<file path="src/rtl/ucode_issue_ctrl.sv">
// MUL issue controller between IF and ID: removes MUL from the fetch stream, starts the
// microcode sequencer and muxes its output into ID. Optional checker: UCODE_ISSUE_CHECK_EN.
module ucode_issue_ctrl #(
    parameter logic [6:0]  MUL_OPCODE = 7'b0110011,
    parameter logic [31:0] NOP_INSTR  = 32'hC800_0000
) (
    input  logic        clk,
    input  logic        rst,
    input  logic [31:0] if_instr,
    input  logic        if_valid,
    output logic        if_ready,
    output logic        start_mul,
    output logic [3:0]  dest_reg,
    output logic [3:0]  source_reg,
    output logic [15:0] immediate,
    input  logic [31:0] ucode_instr,
    output logic [31:0] id_instr,
    output logic        id_valid,
    output logic        ucode_busy
`ifdef UCODE_ISSUE_CHECK_EN
    ,
    output logic        ucode_err
`endif
);

    typedef enum logic [1:0] {
        ST_PASS   = 2'd0,
        ST_INJECT = 2'd1,
        ST_DRAIN  = 2'd2
    } state_t;

    state_t        state_r;
    logic [16:0]   cnt_r;
    logic [3:0]    rd_r;
    logic [3:0]    rs_r;
    logic [15:0]   imm_r;
    logic          is_mul_s;
    logic          pass_valid_s;

    assign is_mul_s     = (if_instr[31:25] == MUL_OPCODE);
    assign pass_valid_s = if_valid & ~is_mul_s;

    // Output mux; outputs are held at their reset values while rst is asserted
    always_comb begin
        if_ready   = 1'b0;
        start_mul  = 1'b0;
        id_valid   = 1'b0;
        id_instr   = NOP_INSTR;
        dest_reg   = rd_r;
        source_reg = rs_r;
        immediate  = imm_r;
        ucode_busy = 1'b0;
        if (rst) begin
            if_ready = 1'b0;
        end else begin
            case (state_r)
                ST_PASS: begin
                    if_ready   = 1'b1;
                    start_mul  = if_valid & is_mul_s;
                    id_valid   = pass_valid_s;
                    id_instr   = pass_valid_s ? if_instr : NOP_INSTR;
                    dest_reg   = if_instr[24:21];
                    source_reg = if_instr[20:17];
                    immediate  = if_instr[15:0];
                end
                ST_INJECT: begin
                    id_valid   = 1'b1;
                    id_instr   = ucode_instr;
                    ucode_busy = 1'b1;
                end
                ST_DRAIN: begin
                    ucode_busy = 1'b1;
                end
                default: begin
                    ucode_busy = 1'b0;
                end
            endcase
        end
    end

    // State, remaining-instruction counter and MUL operand latches
    always_ff @(posedge clk or posedge rst) begin
        if (rst) begin
            state_r <= ST_PASS;
            cnt_r   <= 17'd0;
            rd_r    <= 4'd0;
            rs_r    <= 4'd0;
            imm_r   <= 16'd0;
        end else begin
            case (state_r)
                ST_PASS: begin
                    if (if_valid && is_mul_s) begin
                        rd_r    <= if_instr[24:21];
                        rs_r    <= if_instr[20:17];
                        imm_r   <= if_instr[15:0];
                        // imm==0 yields a single SUB; otherwise MOV plus imm ADDs
                        cnt_r   <= (if_instr[15:0] == 16'd0) ? 17'd1
                                                             : {1'b0, if_instr[15:0]} + 17'd1;
                        state_r <= ST_INJECT;
                    end
                end
                ST_INJECT: begin
                    cnt_r <= cnt_r - 17'd1;
                    if (cnt_r == 17'd1) begin
                        state_r <= ST_DRAIN;
                    end
                end
                ST_DRAIN: begin
                    state_r <= ST_PASS;
                end
                default: begin
                    state_r <= ST_PASS;
                end
            endcase
        end
    end

`ifdef UCODE_ISSUE_CHECK_EN
    localparam logic [6:0] OP_MOV = 7'b0000000;
    localparam logic [6:0] OP_ADD = 7'b0110001;
    localparam logic [6:0] OP_SUB = 7'b0110010;

    logic       first_r;
    logic [6:0] exp_op_s;
    logic       err_hit_s;

    always_comb begin
        exp_op_s  = OP_ADD;
        err_hit_s = 1'b0;
        if (imm_r == 16'd0) begin
            exp_op_s = OP_SUB;
        end else if (first_r) begin
            exp_op_s = OP_MOV;
        end else begin
            exp_op_s = OP_ADD;
        end
        if (state_r == ST_INJECT) begin
            err_hit_s = (ucode_instr[31:25] != exp_op_s);
        end else if (state_r == ST_DRAIN) begin
            err_hit_s = (ucode_instr != NOP_INSTR);
        end else begin
            err_hit_s = 1'b0;
        end
    end

    // First-INJECT-cycle flag and sticky sequencer error
    always_ff @(posedge clk or posedge rst) begin
        if (rst) begin
            first_r   <= 1'b0;
            ucode_err <= 1'b0;
        end else begin
            first_r   <= (state_r == ST_PASS) && if_valid && is_mul_s;
            ucode_err <= ucode_err | err_hit_s;
        end
    end
`endif

endmodule

</file>
<file path="config.mk">
export PLATFORM = ihp-sg13g2
export DESIGN_NAME = ucode_issue_ctrl
export DESIGN_NICKNAME = d
export VERILOG_FILES = /design/src/rtl/ucode_issue_ctrl.sv
export SDC_FILE = /design/constraint.sdc
export NUM_CORES = 1
export LEC_CHECK = 0
export BUFFER_PORTS_ARGS = -buffer_cell sg13g2_buf_1
export CORE_ASPECT_RATIO = 0.75
export CORE_MARGIN = 22
export CORE_UTILIZATION = 46
export CTS_BUF_LIST = sg13g2_buf_16
export CTS_CLUSTER_SIZE = 5
export DETAILED_ROUTE_END_ITERATION = 6
export PLACE_DENSITY_LB_ADDON = 0.2
export SLEW_MARGIN = 10
export SYNTH_ARGS = -nofsm -noshare
export SYNTH_HDL_FRONTEND = slang
export SYNTH_SLANG_ARGS = --single-unit
</file>
<file path="constraint.sdc">
create_clock -name clk -period 1.6 [get_ports clk]
set_clock_uncertainty 0.1 [all_clocks]
set_input_delay 0.16 -clock clk [delete_from_list [all_inputs] [get_ports clk]]
set_output_delay 0.16 -clock clk [all_outputs]
set_load 0.1 [all_outputs]
</file>
==> results.md, run 1 <==
- Hold/Removal Path Class: primary input to register
- Share of the synthesized area in the top cell type: 39.3%
- Warnings, synthesis: 1
- Well Taps: 0
- R2R depth: 7
- Hold_sp: if_instr[20]
- Grt ovf: 0
- Post-DR wirelength/cell: 30.0 um
- CP arrival: 1.24 ns
- Final Wtd Congestion: 0.597
- DRT Wirelength: 15900 um
- Most frequent cells in the layout: buf_1, buf_8, dfrbpq_1
- Core area: 0.0113 mm2
- Post-route cell area: 0.00820 mm2
- Share of layout cells above drive strength 1: 25.3%
- Synth cell types: 34
- Max-cap violations: 0
- Hold-fix buffers at CTS: 0
- Reg2Reg Setup Slack: 0.16 ns
- Fmax: 0.665 GHz
- CTS tree: done
- Cells after DPL: 511
- Tcrit/Tclk final: 94.0%
- Crit path kind: register to output port
- Initial antenna violation count: 0
- Area delta synth->final: 52.8%
- CTS Buf Count: 9
- Outcome: finished, final reports clean
- Netlist Area Pre-Place: 0.00537 mm2
- Dpl ws: 0.0216 ns
- Hold_ws: 0.117 ns
- Leakage: 281 nW
- Worst-Skew Late Latency: 0.16 ns
- R2r startpoint: cnt_r[5]$_DFFE_PP0P_
- Clock sinks: 43
- CTS Buffer Depth: 2
- Required @ worst endpoint: 1.34 ns
- RR Endpoint: cnt_r[16]$_DFFE_PP0P_
- Cell Area, Placed: 0.00771 mm2
- Largest net degree at the start of global routing: 9
- Die X: 169 um
- Mapped Cells: 343
- Vias per cell: 6.13
- Ports: 127
- Antenna diodes: 0
- Worst-case hold path end point: rs_r[3]$_DFFE_PP0P_
- Root buf cell: buf_16
- Least-Margin Pin Slew: 0.296 ns
- Hold depth: 2
- DRT Pass-1 Iters: 4
- Finished Layout Cells: 529
- Drt drc: 0
- Antenna Nets Post-Route: 0
- Commonest non-fill, non-tap cell in the layout: buf_1
- Rel. slew slack: 88.2%
- Yosys top cell by area: dfrbpq_1
- Final Max Slew Viols: 0
- Peak VDD IR: 0.00911 V
- Vias in the first global route: 3454
- Nature of the critical path endpoint: output port
- Critical path startpoint category: register
- Footprint of the multi-input gates: 0.00311 mm2
- Fin. Hold Viols: 0
- Power Density: 529 mW/mm2
- Die H: 138 um
- Crit-path max FO: 8
- Clock-pin slew on the worst setup and hold paths: 0.02 ns
- Register Area: 0.00211 mm2
- # H-tree levels: 3
- Initial Utilization: 47.6%
- Post-Syn Nets: 410
- Overall Global Routing Usage: 9.06%
- Iteration-0 DRC Markers: 168
- Fin worst setup slack: 0.0959 ns
- Final core utilization: 72.7%
- Period minus WS final: 1.50 ns
- Die area: 0.0232 mm2
- Filler instances: 488
- Hpwl dp: 13300 um
- Final net count: 593
- Row count: 24
- Seq cells post-synth: 43
- IO buf count: 126
- Syn Area/Cell: 15.6 um2
- Max-fanout violation count: 0
- Global-route wire length before repair: 24000 um
- Final setup violation count: 0
- Top post-synthesis cells by area: dfrbpq_1, mux2_1, a22oi_1
- Vias: 3241
- Register area share after synthesis: 39.3%
[layout make-up]
cell class | instances | share of cell area, %
Inverter | 12 | 0.797
Sequential cell | 43 | 25.7
Clock inverter | 5 | 0.332
Clock buffer | 9 | 4.98
Multi-Input combinational cell | 265 | 37.9
Timing Repair Buffer | 195 | 30.3
[per-layer routing]
layer | track usage (%) | share of wire [%] | routed length, um
Metal3 | 14.8 | 44 | 7030
Metal4 | 0.174 | 3.2 | 514
Metal5 | 0 | 0.057 | 9
Metal2 | 22.0 | 52 | 8310
[state kept, by name, indices dropped and copies added (netlist names)]
name and cells:
rd_r 4, cnt_r 17, rs_r 4, state_r 2, imm_r 16
[worst max path at each step]
stage	from	end	slack [ns]	depth (start not counted)
floorplan	rst	cnt_r[0]$_DFFE_PP0P_	-0.02	3
global placement	if_instr[30]	id_instr[13]	0.11	10
detailed placement	if_instr[26]	id_instr[7]	0.02	10
CTS	if_instr[26]	id_instr[7]	0.02	10
global route	state_r[0]$_DFFE_PP0P_	id_instr[18]	-0.007	7
finish	state_r[0]$_DFFE_PP0P_	id_instr[18]	0.1	7
[synth_stat cells, drive strengths merged]
cell type  instances
nor2              50
a21oi             20
inv               12
a221oi             6
and4               1
nand4              8
and3               1
o21ai             20
a21o               5
xnor2              8
nand2b             5
nor4               5
nand2             13
nor3              10
nand3b             2
nand3              5
or2                6
mux2              47
dfrbpq            43
buf               23
or3                3
nor2b              3
xor2               5
a22oi             33
and2               9
[kinds of logic (layout without fill, tap and decap cells)]
group	Yosys count	in the layout	synth area share [%]
multiplexers	47	47	16.0
AND/OR/NAND/NOR	121	121	19.8
flip-flops	43	43	39.3
buffers and inverters	35	221	5.14
XOR/XNOR	13	13	3.52
AO/OA/AOI/OAI	84	84	16.3
[critical path, stage by stage (launching register included)]
cell,delay (ns)
dfrbpq_1,0.26
inv_1,0.09
nor2_2,0.14
buf_4,0.16
buf_2,0.13
a22oi_1,0.10
nor2_2,0.08
buf_8,0.12
[timing repair]
| action | CTS | global route |
|---|---|---|
| setup buffers | 0 | 4 |
| gates resized for setup | 1 | 2 |
| pin swaps | 0 | 2 |
| endpoints found under the setup margin | 8 | 26 |
[per-stage QoR]
stage / TNS [ns] / total power, mW
after floorplan: -0.934 / 2.64
after global routing: -0.0249 / 4.46
after detailed placement: 0 / 3.15
after global placement: 0 / 3.12
final: 0 / 4.34
after CTS: 0 / 4.33
[power by group]
| part | total (mW) | internal, mW | switching (mW) |
|---|---|---|---|
| Clock | 1.17 | 0.826 | 0.344 |
| Sequential | 1.79 | 1.68 | 0.105 |
| Combinational | 1.38 | 0.529 | 0.849 |
Power figures use the tool's default switching activity.
==> inputs of run 2 (changes only) <==
--- a/config.mk
+++ b/config.mk
@@ -6,13 +6,15 @@
 export NUM_CORES = 1
 export LEC_CHECK = 0
 export BUFFER_PORTS_ARGS = -buffer_cell sg13g2_buf_1
+export CAP_MARGIN = 20
 export CORE_ASPECT_RATIO = 0.75
 export CORE_MARGIN = 22
 export CORE_UTILIZATION = 46
 export CTS_BUF_LIST = sg13g2_buf_16
 export CTS_CLUSTER_SIZE = 5
 export DETAILED_ROUTE_END_ITERATION = 6
-export PLACE_DENSITY_LB_ADDON = 0.2
+export PLACE_DENSITY_LB_ADDON = 0.05
+export SETUP_SLACK_MARGIN = 0.5
 export SLEW_MARGIN = 10
 export SYNTH_ARGS = -nofsm -noshare
 export SYNTH_HDL_FRONTEND = slang
==> results.md, run 2 (synthesis results as in run 1) <==
- Reg2Reg Setup Slack: 0.17 ns
- Crit-path max FO: 7
- Final setup violation count: 0
- Die H: 138 um
- Power Internal: 3.28 mW
- Row count: 24
- Final Max Slew Viols: 0
- Power Density: 490 mW/mm2
- R2R depth: 8
- Fmax: 0.671 GHz
- Leakage: 241 nW
- DRT Pass-1 Iters: 4
- Largest net degree at the start of global routing: 9
- Worst-case hold path end point: rd_r[2]$_DFFE_PP0P_
- Max-fanout violation count: 0
- Well Taps: 0
- Max-cap violations: 0
- Hold-fix buffers at CTS: 0
- IO buf count: 126
- Clk network pwr share: 25.4%
- Vias in the first global route: 3571
- Fin. Hold Viols: 0
- Antenna diodes: 0
- Crit path kind: primary input to register
- Initial antenna violation count: 0
- Nature of the critical path endpoint: register
- Post-DR wirelength/cell: 34.7 um
- Clock-pin slew on the worst setup and hold paths: 0.02 ns
- Tcrit/Tclk final: 93.2%
- # H-tree levels: 3
- Initial Utilization: 47.6%
- Filler instances: 339
- Hold_sp: if_instr[23]
- Least-Margin Pin Slew: 0.293 ns
- Most frequent cells in the layout: buf_1, buf_8, dfrbpq_1
- Area delta synth->final: 79.6%
- Antenna Nets Post-Route: 0
- Critical path startpoint category: primary input
- Max reg flops: 17
- Sequential share of power: 38.1%
- CTS tree: done
- Share of layout cells above drive strength 1: 38.8%
- Peak VDD IR: 0.0112 V
- Switching share of total power: 30.4%
- RR Endpoint: cnt_r[15]$_DFFE_PP0P_
- DRT Wirelength: 19700 um
- Root buf cell: buf_16
- Hpwl dp: 12800 um
- Overall Global Routing Usage: 10.1%
- Clock sinks: 43
- Die area: 0.0232 mm2
- Core area: 0.0113 mm2
- Drt drc: 0
- Hold/Removal Path Class: primary input to register
- R2r startpoint: state_r[1]$_DFFE_PP0P_
- RSZ-0062 raised after global routing: yes
- Ports: 127
- Final core utilization: 85.4%
- Iteration-0 DRC Markers: 323
- Worst-Skew Late Latency: 0.16 ns
- Commonest non-fill, non-tap cell in the layout: buf_1
- CTS Buf Count: 9
- Required @ worst endpoint: 1.51 ns
- Die X: 169 um
- CTS Buffer Depth: 2
- Rel. slew slack: 88.3%
- Hold depth: 2
- Final net count: 631
- CP arrival: 1.40 ns
- Vias: 3687
- Power Total: 4.72 mW
- Largest regs: cnt_r: 17 flops, imm_r: 16 flops
- Outcome: finished, final reports clean
- Grt ovf: 0
- Global-route wire length before repair: 26200 um
- Part of the power in combinational logic: 36.5%
- Final Wtd Congestion: 0.593
- Most flops, register: cnt_r
- Period minus WS final: 1.49 ns
- Vias per cell: 6.50
- Psw: 1.44 mW
run 2: changes by cell type in the layout (fill, tap and decap cells not counted), sizes merged:
cell | before | now
buf | 204 | 242
run 2: worst max-delay path by stage:
stage | start | endpoint | depth (start not counted)
6_report | if_instr[30] | cnt_r[15]$_DFFE_PP0P_ | 10
5_1_grt | if_instr[30] | cnt_r[15]$_DFFE_PP0P_ | 10
4_1_cts | if_instr[29] | start_mul | 8
3_5_place_dp | if_instr[30] | id_instr[16] | 11
3_3_place_gp | if_instr[26] | cnt_r[16]$_DFFE_PP0P_ | 7
2_1_floorplan | if_instr[30] | start_mul | 5
run 2: repair_timing:
action / in CTS / in global routing
gates cloned: 0 / 0
pin swaps: 41 / 31
setup buffers: 37 / 9
endpoints found under the setup margin: 102 / 103
gates resized for setup: 86 / 31
run 2: layout make-up:
| cell class | instances | area, um2 | area share (%) |
|---|---|---|---|
| inverters | 12 | 76.2 | 0.791 |
| clock buffers | 9 | 408 | 4.24 |
| clock inverters | 5 | 27.2 | 0.282 |
| repair buffers | 233 | 3740 | 38.8 |
| flip-flops and latches | 43 | 2120 | 22.0 |
| multi-input cells | 265 | 3270 | 34.0 |
run 2: power groups by stage:
stage          Combinational, mW  Clock [mW]  Sequential (mW)
2_1_floorplan              0.947           0             1.77
3_3_place_gp                1.34           0             1.80
3_5_place_dp                1.36           0             1.81
4_1_cts                     1.59        1.19             1.80
5_1_grt                     1.80        1.25             1.81
6_report                    1.72        1.20             1.80
run 2: critical path, cell delays in order:
cell,delay [ns]
buf_16,0.05
nor2b_2,0.09
nand4_1,0.19
buf_2,0.13
buf_1,0.08
nor4_1,0.24
buf_8,0.17
buf_4,0.13
nor3_1,0.06
a221oi_1,0.10
run 2: layer usage:
| metal | share of wire (%) | wire [um] | global-route usage [%] |
|---|---|---|---|
| Metal2 | 53 | 10500 | 25.9 |
| Metal3 | 40 | 7940 | 15.7 |
| Metal4 | 6.5 | 1290 | 0 |
| Metal5 | 0 | 0 | 0 |
run 2: stage by stage:
stage               hold WS (ns)  instance area (um2)  TNS (ns)  setup slack (ns)  std cells
CTS                       0.0977                 9300         0             0.186        558
finish                     0.115                 9630         0             0.109        567
detailed placement         0.180                 7780    -0.311           -0.0560        507
global placement           0.177                 7770         0            0.0871        506
floorplan                  0.141                 5860         0             0.206        343
global route               0.108                 9630         0            0.0338        567
==> inputs of run 3 (changes only) <==
--- a/config.mk
+++ b/config.mk
@@ -9,12 +9,13 @@
 export CAP_MARGIN = 20
 export CORE_ASPECT_RATIO = 0.75
 export CORE_MARGIN = 22
-export CORE_UTILIZATION = 46
-export CTS_BUF_LIST = sg13g2_buf_16
+export CORE_UTILIZATION = 47
+export CTS_BUF_LIST = sg13g2_buf_2 sg13g2_buf_4 sg13g2_buf_8
 export CTS_CLUSTER_SIZE = 5
 export DETAILED_ROUTE_END_ITERATION = 6
 export PLACE_DENSITY_LB_ADDON = 0.05
 export SETUP_SLACK_MARGIN = 0.5
+export SKIP_LAST_GASP = 1
 export SLEW_MARGIN = 10
 export SYNTH_ARGS = -nofsm -noshare
 export SYNTH_HDL_FRONTEND = slang
==> results.md, run 3 (synthesis results as in run 1) <==
- Core area: 0.0111 mm2
- Cells after DPL: 508
- Grt ovf: 0
- Final setup violation count: 0
- Least-Margin Pin Slew: 0.251 ns
- Worst-Skew Late Latency: 0.23 ns
- Outcome: finished, final reports clean
- Power Internal: 2.64 mW
- Peak VDD IR: 0.0165 V
- Drt drc: 0
- Switching share of total power: 33.0%
- Die X: 167 um
- Final Wtd Congestion: 0.583
- Fin. Hold Viols: 0
- R2R depth: 9
- Largest net degree at the start of global routing: 9
- DRT Wirelength: 17800 um
- Initial Utilization: 48.1%
- Largest regs: cnt_r: 17 flops, imm_r: 16 flops
- Critical path startpoint category: register
- Power Density: 428 mW/mm2
- Clock sinks: 43
- Commonest non-fill, non-tap cell in the layout: buf_1
- Crit-path max FO: 5
- Hpwl dp: 13200 um
- Most flops, register: cnt_r
- Vias per cell: 6.11
- Overall Global Routing Usage: 10.1%
- CP cell instances: inv_2, nor2_2, buf_8, buf_8, a22oi_1, nor2_2, buf_8
- Max reg flops: 17
- Tcrit/Tclk final: 89.6%
- Part of the power in combinational logic: 42.1%
- Well Taps: 0
- Nature of the critical path endpoint: output port
- Hold-fix buffers at CTS: 0
- Period minus WS final: 1.43 ns
- CTS tree: done
- RR Endpoint: cnt_r[8]$_DFFE_PP0P_
- Crit path kind: register to output port
- Initial antenna violation count: 0
- Max-fanout violation count: 0
- Finished Layout Cells: 560
- Clk network pwr share: 12.1%
- Clock-pin slew on the worst setup and hold paths: 0.04 ns
- Rel. slew slack: 90.0%
- Final Max Slew Viols: 0
- Vias: 3422
- Most frequent cells in the layout: buf_1, buf_8, dfrbpq_1
- Final net count: 624
- Leakage: 243 nW
- Filler instances: 381
- Antenna Nets Post-Route: 0
- Sequential share of power: 45.8%
- Row count: 24
- CP most frequent cell: buf_8
- Post-DR wirelength/cell: 31.8 um
- Crit path max-delay family: buffers and inverters
- Global-route wire length before repair: 25300 um
- Share of layout cells above drive strength 1: 39.5%
- CP peak stage delay: 0.23 ns
- Final TNS setup: 0 ns
- Die H: 137 um
- RSZ-0062 raised after global routing: yes
- Antenna diodes: 0
- Psw: 1.30 mW
- Reg2Reg Setup Slack: 0.32 ns
- Area delta synth->final: 71.6%
- Ports: 127
- Max-cap violations: 0
- Worst-case hold path end point: rs_r[2]$_DFFE_PP0P_
- Slowest cell on crit path: dfrbpq_2
- Buf+Inv Stages, Crit Path: 4
- Hold depth: 2
- Required @ worst endpoint: 1.34 ns
- Die area: 0.0229 mm2
- CTS Buffer Depth: 2
- CP arrival: 1.17 ns
- Fmax: 0.698 GHz
- Hold_sp: if_instr[19]
- Final core utilization: 82.6%
- Hold/Removal Path Class: primary input to register
- DRT Pass-1 Iters: 4
- # H-tree levels: 3
- R2r startpoint: state_r[1]$_DFFE_PP0P_
- Vias in the first global route: 3497
- Root buf cell: buf_4
- Iteration-0 DRC Markers: 173
- CTS Buf Count: 9
- IO buf count: 126
## run 3: timing repair
item / CTS / global route
pin swaps: 40 / 18
setup buffers: 25 / 13
setup endpoints to repair: 100 / 103
resized for setup: 85 / 34
## run 3: layout make-up
cell class	count	area [um2]	share of cell area (%)
repair buffers	226	3570	38.7
multi-input cells	265	3290	35.8
flip-flops and latches	43	2110	23.0
clock buffers	9	131	1.42
inverters	12	72.6	0.788
clock inverters	5	27.2	0.296
## run 3: how the worst max path moves through the flow
stage,startpoint,end,slack (ns),cells after the start
final,state_r[0]$_DFFE_PP0P_,id_instr[26],0.17,7
after detailed placement,if_instr[30],id_instr[12],0.007,10
after CTS,state_r[0]$_DFFE_PP0P_,id_instr[12],0.19,7
after global placement,if_instr[30],id_instr[17],0.11,10
after floorplan,if_instr[30],start_mul,0.21,5
after global routing,state_r[0]$_DFFE_PP0P_,id_instr[4],0.08,7
## run 3: routing by layer
| metal | up-vias | track usage (%) | routed length, um |
|---|---|---|---|
| Metal4 | 2 | 0.0208 | 636 |
| Metal2 | 1614 | 27.1 | 9860 |
| Metal3 | 96 | 14.8 | 7280 |
| Metal5 | - | 0 | 11 |
| Metal1 | 1710 | - | - |
## run 3: through the flow
stage	setup WS [ns]	hold slack (ns)	power, mW	area, um2
after floorplan	0.206	0.141	2.72	5860
after global placement	0.107	0.176	3.16	7800
after detailed placement	0.00711	0.181	3.19	7800
after CTS	0.185	0.0286	3.84	8850
after global routing	0.0822	0.0329	4.07	9210
final	0.166	0.0495	3.94	9210
## run 3: worst register-to-register path: cells and delay by family (launching register included)
family	cells	stage delay [ns]
flops	1	0.23
buf+inv	4	0.38
compound gates	2	0.13
simple gates	3	0.32
## run 3: power by group through the flow
stage / clock, mW / sequential, mW / combinational, mW
after floorplan: 0 / 1.77 / 0.947
after global placement: 0 / 1.80 / 1.36
after detailed placement: 0 / 1.81 / 1.38
after CTS: 0.476 / 1.80 / 1.57
after global routing: 0.523 / 1.82 / 1.73
final: 0.476 / 1.80 / 1.66
